===== config.mk =====
export PLATFORM = ihp-sg13g2
export DESIGN_NAME = jtag_gpio_chains_flat
export DESIGN_NICKNAME = d
export VERILOG_FILES = /design/src/rtl/jtag_gpio_chains_if.sv /design/src/rtl/jtag_gpio_chains.sv /design/src/flat_wrapper.sv
export SDC_FILE = /design/constraint.sdc
export NUM_CORES = 1
export LEC_CHECK = 0
export ABC_AREA = 1
export BUFFER_PORTS_ARGS = -buffer_cell sg13g2_buf_2
export CAP_MARGIN = 0
export CORE_ASPECT_RATIO = 0.6
export CORE_MARGIN = 20
export CORE_UTILIZATION = 54
export CTS_BUF_LIST = sg13g2_buf_16
export DETAILED_ROUTE_END_ITERATION = 8
export PLACE_DENSITY_LB_ADDON = 0.08
export SYNTH_ARGS = -nofsm -noshare
export SYNTH_HDL_FRONTEND = slang
export SYNTH_SLANG_ARGS = --single-unit

===== constraint.sdc =====
create_clock -name tck -period 1.2 [get_ports tck]
set_clock_uncertainty 0.2 [all_clocks]
set_input_delay 0.24 -clock tck [delete_from_list [all_inputs] [get_ports tck]]
set_output_delay 0.24 -clock tck [all_outputs]
set_load 0.01 [all_outputs]

===== src/rtl/jtag_gpio_chains_if.sv =====
// TAP-side and fabric-side signal bundle for the multi-chain JTAG GPIO block.
// The TAP/fabric side uses the master modport, and the scan block uses slave.
interface jtag_gpio_chains_if #(
  parameter int NR_GPIOS   = 8,
  parameter int NR_CHAINS  = 4,
  parameter int CHAIN_BITS = 2
);
  logic                          tdi;
  logic                          gpios_tdo;
  logic                          capture_dr;
  logic                          shift_dr;
  logic                          update_dr;
  logic                          scan_n_ir;
  logic                          extest_ir;
  logic [NR_CHAINS*NR_GPIOS-1:0] gpio_inputs;
  logic [NR_CHAINS*NR_GPIOS-1:0] gpio_outputs;
  logic [NR_CHAINS-1:0]          update_strobe;
  logic [CHAIN_BITS-1:0]         chain_sel;

  modport master (
    output tdi, capture_dr, shift_dr, update_dr, scan_n_ir, extest_ir, gpio_inputs,
    input  gpios_tdo, gpio_outputs, update_strobe, chain_sel
  );

  modport slave (
    input  tdi, capture_dr, shift_dr, update_dr, scan_n_ir, extest_ir, gpio_inputs,
    output gpios_tdo, gpio_outputs, update_strobe, chain_sel
  );
endinterface


===== src/rtl/jtag_gpio_chains.sv =====
// Multi-bank JTAG GPIO scan register: a SCAN_N-loaded select register {mode, index}
// chooses which bank an EXTEST access captures from, shifts through and updates.
module jtag_gpio_chains #(
  parameter int                  NR_GPIOS    = 8,
  parameter int                  NR_CHAINS   = 4,
  parameter int                  CHAIN_BITS  = 2,
  parameter logic [NR_GPIOS-1:0] RESET_VALUE = '0
) (
  input logic               tck,
  input logic               reset,
  jtag_gpio_chains_if.slave bus
);
  localparam int SEL_W = CHAIN_BITS + 1;

  logic [SEL_W-1:0]    sel_reg, sel_next;
  logic [SEL_W-1:0]    sel_shift_reg, sel_shift_next;
  logic [NR_GPIOS-1:0] data_shift_reg, data_shift_next;
  logic [NR_GPIOS:0]   data_cat;
  logic                bad_reg, bad_next;
  logic [NR_GPIOS-1:0] bank_reg [NR_CHAINS];
  logic [NR_CHAINS-1:0] strobe_reg;
  logic                bank_wr;

  logic [CHAIN_BITS-1:0] sel_index;
  logic                  sel_mode;
  logic                  idx_valid;
  logic [NR_GPIOS-1:0]   cap_input, cap_bank;

  assign sel_index = sel_reg[CHAIN_BITS-1:0];
  assign sel_mode  = sel_reg[SEL_W-1];
  assign idx_valid = int'(sel_index) < NR_CHAINS;

  // Explicit compare loop keeps out-of-range indices from addressing past the bank array.
  always_comb begin
    cap_input = '0;
    cap_bank  = '0;
    for (int k = 0; k < NR_CHAINS; k++) begin
      if (int'(sel_index) == k) begin
        cap_input = bus.gpio_inputs[k*NR_GPIOS +: NR_GPIOS];
        cap_bank  = bank_reg[k];
      end
    end
  end

  always_comb begin
    sel_next        = sel_reg;
    sel_shift_next  = sel_shift_reg;
    data_shift_next = data_shift_reg;
    bad_next        = bad_reg;
    bank_wr         = 1'b0;
    data_cat        = {bus.tdi, data_shift_reg};
    if (bus.scan_n_ir) begin
      if (bus.capture_dr)
        sel_shift_next = sel_reg;
      else if (bus.shift_dr)
        sel_shift_next = {bus.tdi, sel_shift_reg[SEL_W-1:1]};
      else if (bus.update_dr)
        sel_next = sel_shift_reg;
    end else if (bus.extest_ir) begin
      if (idx_valid) begin
        if (bus.capture_dr)
          data_shift_next = sel_mode ? cap_bank : cap_input;
        else if (bus.shift_dr)
          data_shift_next = data_cat[NR_GPIOS:1];
        else if (bus.update_dr)
          bank_wr = 1'b1;
      end else begin
        if (bus.capture_dr)
          bad_next = 1'b0;
        else if (bus.shift_dr)
          bad_next = bus.tdi;
      end
    end
  end

  always_ff @(posedge tck) begin
    if (reset) begin
      sel_reg        <= '0;
      sel_shift_reg  <= '0;
      data_shift_reg <= '0;
      bad_reg        <= 1'b0;
      strobe_reg     <= '0;
      for (int k = 0; k < NR_CHAINS; k++)
        bank_reg[k] <= RESET_VALUE;
    end else begin
      sel_reg        <= sel_next;
      sel_shift_reg  <= sel_shift_next;
      data_shift_reg <= data_shift_next;
      bad_reg        <= bad_next;
      for (int k = 0; k < NR_CHAINS; k++) begin
        if (bank_wr && int'(sel_index) == k)
          bank_reg[k] <= data_shift_reg;
        strobe_reg[k] <= bank_wr && (int'(sel_index) == k);
      end
    end
  end

  genvar gi;
  generate
    for (gi = 0; gi < NR_CHAINS; gi++) begin : g_bank_out
      assign bus.gpio_outputs[gi*NR_GPIOS +: NR_GPIOS] = bank_reg[gi];
    end
  endgenerate

  // Invalid index routes the single scratch flop instead of the data shift register.
  assign bus.gpios_tdo = bus.scan_n_ir ? sel_shift_reg[0] :
                         bus.extest_ir ? (idx_valid ? data_shift_reg[0] : bad_reg) :
                         1'b0;
  assign bus.update_strobe = strobe_reg;
  assign bus.chain_sel     = sel_index;
endmodule

===== src/flat_wrapper.sv =====
// flat-port wrapper written by rule: the top's interface ports become plain ports
module jtag_gpio_chains_flat 
#(
  parameter int                  NR_GPIOS    = 8,
  parameter int                  NR_CHAINS   = 4,
  parameter int                  CHAIN_BITS  = 2,
  parameter logic [NR_GPIOS-1:0] RESET_VALUE = '0
)
  (tck, reset, bus_tdi, bus_capture_dr, bus_shift_dr, bus_update_dr, bus_scan_n_ir, bus_extest_ir, bus_gpio_inputs, bus_gpios_tdo, bus_gpio_outputs, bus_update_strobe, bus_chain_sel);
  jtag_gpio_chains_if #(.NR_GPIOS(NR_GPIOS), .NR_CHAINS(NR_CHAINS), .CHAIN_BITS(CHAIN_BITS)) bus_i ();
  input logic tck;
  input logic reset;
  input wire logic [$bits(bus_i.tdi)-1:0] bus_tdi;
  input wire logic [$bits(bus_i.capture_dr)-1:0] bus_capture_dr;
  input wire logic [$bits(bus_i.shift_dr)-1:0] bus_shift_dr;
  input wire logic [$bits(bus_i.update_dr)-1:0] bus_update_dr;
  input wire logic [$bits(bus_i.scan_n_ir)-1:0] bus_scan_n_ir;
  input wire logic [$bits(bus_i.extest_ir)-1:0] bus_extest_ir;
  input wire logic [$bits(bus_i.gpio_inputs)-1:0] bus_gpio_inputs;
  output wire logic [$bits(bus_i.gpios_tdo)-1:0] bus_gpios_tdo;
  output wire logic [$bits(bus_i.gpio_outputs)-1:0] bus_gpio_outputs;
  output wire logic [$bits(bus_i.update_strobe)-1:0] bus_update_strobe;
  output wire logic [$bits(bus_i.chain_sel)-1:0] bus_chain_sel;
  assign bus_i.tdi = bus_tdi;
  assign bus_i.capture_dr = bus_capture_dr;
  assign bus_i.shift_dr = bus_shift_dr;
  assign bus_i.update_dr = bus_update_dr;
  assign bus_i.scan_n_ir = bus_scan_n_ir;
  assign bus_i.extest_ir = bus_extest_ir;
  assign bus_i.gpio_inputs = bus_gpio_inputs;
  assign bus_gpios_tdo = bus_i.gpios_tdo;
  assign bus_gpio_outputs = bus_i.gpio_outputs;
  assign bus_update_strobe = bus_i.update_strobe;
  assign bus_chain_sel = bus_i.chain_sel;
  jtag_gpio_chains #(.NR_GPIOS(NR_GPIOS), .NR_CHAINS(NR_CHAINS), .CHAIN_BITS(CHAIN_BITS), .RESET_VALUE(RESET_VALUE)) u_core (.tck(tck), .reset(reset), .bus(bus_i));
endmodule

==> impl_metrics.py, run 1 <==
metrics = {
    "sta": {
        "tightest_slew_ns": 0.222,
        "max_freq_mhz": 793,
        "drv_slew": 0,
        "setup_viol_count_final": 24,
        "finalCriticalPeriod_ns": 1.26,
        "rsz0062_at_grt": "true",
        "drv_fanout": 0,
        "fin_ws_ns": -0.0616,
        "fin_crit_sh": 1.05,
        "max-slew-margin-rel": 0.912,
        "finalHoldViolCount": 0,
    },
    "worst_setup_path": {
        "end_kind": "register",
        "start_kind": "register",
        "crit_buf_inv": 1,
        "critical_path_arrival_ns": 1.09,
        "crit_type": "register to register",
        "rrSetupSlack_ns": -0.06,
        "crit_fanout": 7,
        "required_ns": 1.03,
        "crit_cells": 8,
        "cpLargestDelayFamily": "simple AND/OR/NAND/NOR gates",
        "crit_path_max_incr_delay_ns": 0.24,
        "path_cells": "nor2_2 > buf_2 > nand2_2 > nand2_2 > nor2_2 > nor2b_2 > nor2b_1 > a21oi_1",
        "ff2ff_path_depth": 8,
        "cp_slowest_cell": "dfrbpq_2",
    },
    "job": {
        "maxCapViolations": 0,
    },
    "global_route": {
        "grt_pass1_vias": 3102,
        "grt_pass1_wl_um": 21400,
        "grt_max_degree": 9,
        "grtUsageTotal": 0.104,
        "grt_overflow": 0,
        "antenna_found_initial": 0,
    },
    "logic_synthesis": {
        "synthSimpleGateAreaFrac": 0.266,
        "synth_comb_area_leader": "simple AND/OR/NAND/NOR gates",
        "ys_seq_area_frac": 0.493,
        "synth.top_cell.area_share": 0.493,
        "ys_warn_count": 1,
        "synth_cells": 357,
        "synth_top_cell_by_area": "dfrbpq_1",
        "synth.distinct_cells": 17,
        "synth-xor-area-share": 0,
        "synthMuxAreaShare": 0,
        "syn_area_sq_um": 4970,
        "synthTopCellsByArea": "dfrbpq_1 49%, nand2_1 13%, o21ai_1 8.8%",
        "ys_seq_elements": 50,
        "syn_avg_cell_area_sq_um": 13.9,
        "synth_compound_area_frac": 0.158,
    },
    "floorplanning": {
        "die_h_um": 114,
        "io_pins": 79,
        "row_count": 18,
        "initial_core_util": 0.592,
        "tap_cells": 0,
        "core_sq_um": 8390,
        "die_w_um": 164,
        "die_area_sq_um": 18700,
    },
    "clocking": {
        "htree_levels": 3,
        "clock_path_buffers": 2,
        "tritoncts": "done",
        "cts.clk_slew.worst_paths_ns": 0.02,
        "clk_latency_ns": 0.16,
        "numCtsBuffers": 9,
        "postCtsHoldBufs": 0,
        "root_buffer": "buf_16",
        "cts.sinks": 50,
    },
    "power": {
        "powerDensity_nw_per_um2": 585,
        "irDropWorstVdd_v": 0.0120,
        "p_leak_nw": 138,
    },
    "status": {
        "violations": "negative setup slack",
        "outcome": "finished with violations",
    },
    "detailed_routing": {
        "dr.first_iter.drc_count": 259,
        "wl_per_cell_um": 27.5,
        "wl_metal2_um": 7750,
        "drc": 0,
        "wirelength_um": 15200,
        "viasPerCell": 5.90,
        "dr.pass1.iters": 5,
        "top_layer": "Metal5",
        "wl_metal4_um": 1180,
        "vias": 3275,
        "drtAntennaViolNets": 0,
        "wl_metal3_um": 6140,
    },
    "placement": {
        "place_hpwl_um": 10400,
        "port_buffers": 78,
        "place_area_sq_um": 6470,
        "place_congestion": 0.492,
    },
    "final_layout": {
        "stdcell_area_sq_um": 7300,
        "final_util": 0.870,
        "n_antenna_cell": 0,
        "largest_register_ffs": 32,
        "seq_area_sq_um": 2450,
        "syn_to_final_growth_pct": 47.0,
        "fin_nets": 591,
        "layout-drive-gt1-share": 0.335,
        "fillCellCount": 258,
        "multiInputGateArea_sq_um": 2240,
    },
    "min_path": {
        "worstHoldPathType": "register to register",
        "whs_path_depth": 2,
    },
}
[path summary, 6_finish.rpt]
path,startpoint,endpoint
setup / recovery,u_core.sel_reg[1]$_SDFFE_PP0P_,u_core.data_shift_reg[6]$_SDFFE_PP0P_
hold / removal,u_core.bank_reg[1][6]$_SDFFCE_PN0P_,u_core.bank_reg[1][6]$_SDFFCE_PN0P_
setup reg to reg,u_core.sel_reg[1]$_SDFFE_PP0P_,u_core.data_shift_reg[6]$_SDFFE_PP0P_
hold reg to reg,u_core.bank_reg[1][6]$_SDFFCE_PN0P_,u_core.bank_reg[1][6]$_SDFFCE_PN0P_
[worst min-delay path: cells and delay by family (launching register included)]
kind,cells,cell delay (ns)
AOI/OAI and AO/OA,1,0.06
buffers and inverters,1,0.04
DFF,1,0.18
[kinds of logic after synthesis]
group,Yosys count
AOI/OAI and AO/OA,85
buffers and inverters,58
and+or+nand+nor,163
other,1
DFF,50
[what timing repair did]
item / 4_1_cts / 5_1_grt
setup endpoints to repair: 13 / 38
setup buffers: 3 / 10
pin swaps: 2 / 19
gates resized for setup: 4 / 59
[through the flow]
step	power (mW)	instances	TNS [ns]	hold slack [ns]	setup WS [ns]
2_1_floorplan	2.46	406	0	0.0818	0.0875
3_3_place_gp	2.58	529	-2.82	0.0970	-0.136
3_5_place_dp	2.59	529	-4.00	0.0993	-0.178
4_1_cts	4.20	547	0	0.109	0.00516
5_1_grt	4.35	555	-1.74	0.131	-0.113
6_report	4.28	555	-0.571	0.110	-0.0616
[cells in the final DEF (no fill, tap or decap), types with 2 or more instances in the layout]
master and instances:
nor2_2 14, inv_1 47, nand2_1 59, a21oi_1 28
inv_2 6, o21ai_1 48, buf_4 3, tiehi 50
buf_1 27, buf_8 18, buf_2 97, nor2b_2 3
a21oi_2 2, nand3_1 24, dfrbpq_2 2, nor2_1 13
nand2_2 32, nor2b_1 17, dfrbpq_1 48, buf_16 9
a22oi_1 7
[Yosys cell counts]
master / number
nor2_1: 17
buf_2: 2
o21ai_1: 48
buf_1: 5
tiehi: 1
nand2_1: 86
inv_2: 2
nand2_2: 5
nor2b_1: 20
inv_1: 45
nand3_1: 24
a21oi_1: 30
dfrbpq_1: 50
nor2_2: 10
a22oi_1: 7
nand2b_1: 1
buf_8: 4
[routing by layer]
| metal | vias up | global-route usage |
|---|---|---|
| Metal4 | 19 | 0.00278 |
| Metal1 | 1534 | - |
| Metal2 | 1509 | 0.269 |
| Metal3 | 213 | 0.158 |
| Metal5 | - | 0 |
[cell type report]
class	count	share of cell area
repair buffers	145	0.211
flip-flops and latches	50	0.336
multi-input cells	248	0.306
clock buffers	9	0.0559
clock inverters	6	0.00447
tie cells	50	0.0497
inverters	47	0.0365
[report_power, final]
group | internal, mW | switching (mW) | total (mW)
logic | 0.147 | 0.175 | 0.322
registers | 2.29 | 0.0293 | 2.32
clock network | 1.11 | 0.525 | 1.63
Power figures use the tool's default switching activity.
==> run 2: changes to the inputs <==
CORE_MARGIN = unset   (was 20)
==> run 2 against run 1 <==
Against the previous run:
- the flow now finishes without violations
- wire length down 16%
- register-to-register slack gained 0.08 ns
- clock-buffer cell count is the same
- combinational power down 13%
- critical endpoint is now u_core.bank_reg[3][3]$_SDFFCE_PN0P_
- largest power group unchanged
==> impl_metrics.py, run 2 (synthesized netlist as in run 1, its figures left out) <==
metrics = {
    "power": {
        "irDropWorstVdd_v": 0.0153,
        "p_leak_nw": 166,
        "power_mw": 4.22,
        "powerDensity_nw_per_um2": 597,
    },
    "final_layout": {
        "fin_nets": 580,
        "fillCellCount": 374,
        "layout-drive-gt1-share": 0.279,
        "layout_common_cells": "93 x buf_2, 74 x nand2_1, 50 x inv_1, 50 x tiehi",
        "syn_to_final_growth_pct": 42.3,
        "n_antenna_cell": 0,
        "final_util": 0.798,
        "largest_register_ffs": 32,
        "final_common_cell": "buf_2",
        "stdcell_area_sq_um": 7070,
    },
    "floorplanning": {
        "die_area_sq_um": 17400,
        "initial_core_util": 0.561,
        "io_pins": 79,
        "die_w_um": 159,
        "row_count": 19,
        "die_h_um": 109,
        "core_sq_um": 8860,
        "tap_cells": 0,
    },
    "detailed_routing": {
        "vias": 2916,
        "wl_per_cell_um": 23.5,
        "dr.first_iter.drc_count": 163,
        "top_layer": "Metal4",
        "viasPerCell": 5.36,
        "wirelength_um": 12800,
        "drc": 0,
        "wl_metal4_um": 376,
        "wl_metal2_um": 6670,
        "dr.pass1.iters": 4,
        "wl_metal3_um": 5710,
        "drtAntennaViolNets": 0,
    },
    "clocking": {
        "htree_levels": 3,
        "clk_latency_ns": 0.16,
        "postCtsHoldBufs": 0,
        "tritoncts": "done",
        "cts.clk_slew.worst_paths_ns": 0.02,
        "cts.sinks": 50,
        "root_buffer": "buf_16",
        "clock_path_buffers": 2,
        "numCtsBuffers": 9,
    },
    "sta": {
        "setup_viol_count_final": 0,
        "hold_ws_ns": 0.109,
        "finalHoldViolCount": 0,
        "max-slew-margin-rel": 0.893,
        "tightest_slew_ns": 0.267,
        "rsz0062_at_grt": "true",
        "drv_slew": 0,
        "finalCriticalPeriod_ns": 1.18,
        "fin_ws_ns": 0.0222,
        "max_freq_mhz": 849,
        "fin_crit_sh": 0.981,
        "drv_fanout": 0,
    },
    "worst_setup_path": {
        "start_kind": "primary input",
        "crit_type": "primary input to register",
        "rrSetupSlack_ns": 0.02,
        "crit_fanout": 4,
        "end_kind": "register",
        "required_ns": 1.02,
        "critical_path_arrival_ns": 1.00,
    },
    "placement": {
        "port_buffers": 78,
        "place_hpwl_um": 9790,
        "place_area_sq_um": 6420,
        "place_worst_setup_slack_ns": -0.140,
        "place_congestion": 0.515,
    },
    "global_route": {
        "grt_pass1_wl_um": 19700,
        "grt_pass1_vias": 2932,
        "antenna_found_initial": 0,
        "grt_max_degree": 9,
        "grt_overflow": 0,
        "grtUsageTotal": 0.0973,
    },
    "job": {
        "maxCapViolations": 0,
    },
    "status": {
        "outcome": "finished clean",
    },
    "min_path": {
        "worstHoldPathType": "register to register",
    },
}
run 2: cell types whose count changed in the layout (fill, tap and decap cells not counted), sizes merged:
cell	delta
buf	-11
run 2: final cells by class:
class                           instances  area, sq um  area share
Inverter                               47          261      0.0370
Sequential cell                        50         2450       0.347
Multi-Input combinational cell        248         2160       0.305
Clock buffer                            9          408      0.0577
Clock inverter                          6         32.7     0.00462
Tie cell                               50          363      0.0513
Timing Repair Buffer                  134         1400       0.198
run 2: layer usage:
metal / GRT usage / vias up
Metal5: 0 / -
Metal1: - / 1506
Metal3: 0.159 / 67
Metal2: 0.240 / 1343
Metal4: 0.000791 / 0
run 2: critical path, stage by stage:
cell and delay, ns:
buf_16 0.06, nor2_2 0.08, nand2_2 0.07, nor2_2 0.15, nand2_2 0.10, nor2_2 0.09
buf_2 0.11, nand2_1 0.06, o21ai_1 0.05
run 2: report_power, final:
| part | switching (mW) | internal (mW) |
|---|---|---|
| Combinational | 0.151 | 0.127 |
| Clock | 0.515 | 1.10 |
| Sequential | 0.0268 | 2.29 |
run 2: per-stage QoR:
step,cells,setup TNS (ns)
after detailed placement,523,-4.06
final,544,0
after global placement,523,-2.59
after global routing,544,-0.476
after floorplan,406,0
after CTS,539,0
run 2: path summary, 6_finish.rpt:
path / end / startpoint / depth (start not counted)
max: u_core.bank_reg[3][3]$_SDFFCE_PN0P_ / bus_capture_dr / 9
min: u_core.sel_reg[1]$_SDFFE_PP0P_ / u_core.sel_shift_reg[1]$_SDFFE_PP0P_ / 2
max reg2reg: u_core.data_shift_reg[5]$_SDFFE_PP0P_ / u_core.sel_reg[1]$_SDFFE_PP0P_ / 7
min reg2reg: u_core.sel_reg[1]$_SDFFE_PP0P_ / u_core.sel_shift_reg[1]$_SDFFE_PP0P_ / 2
run 2: what timing repair did:
item                       in CTS  in global routing
setup buffers                   1                  5
setup endpoints to repair      11                 34
gates resized for setup         5                 28
pin swaps                       1                  6
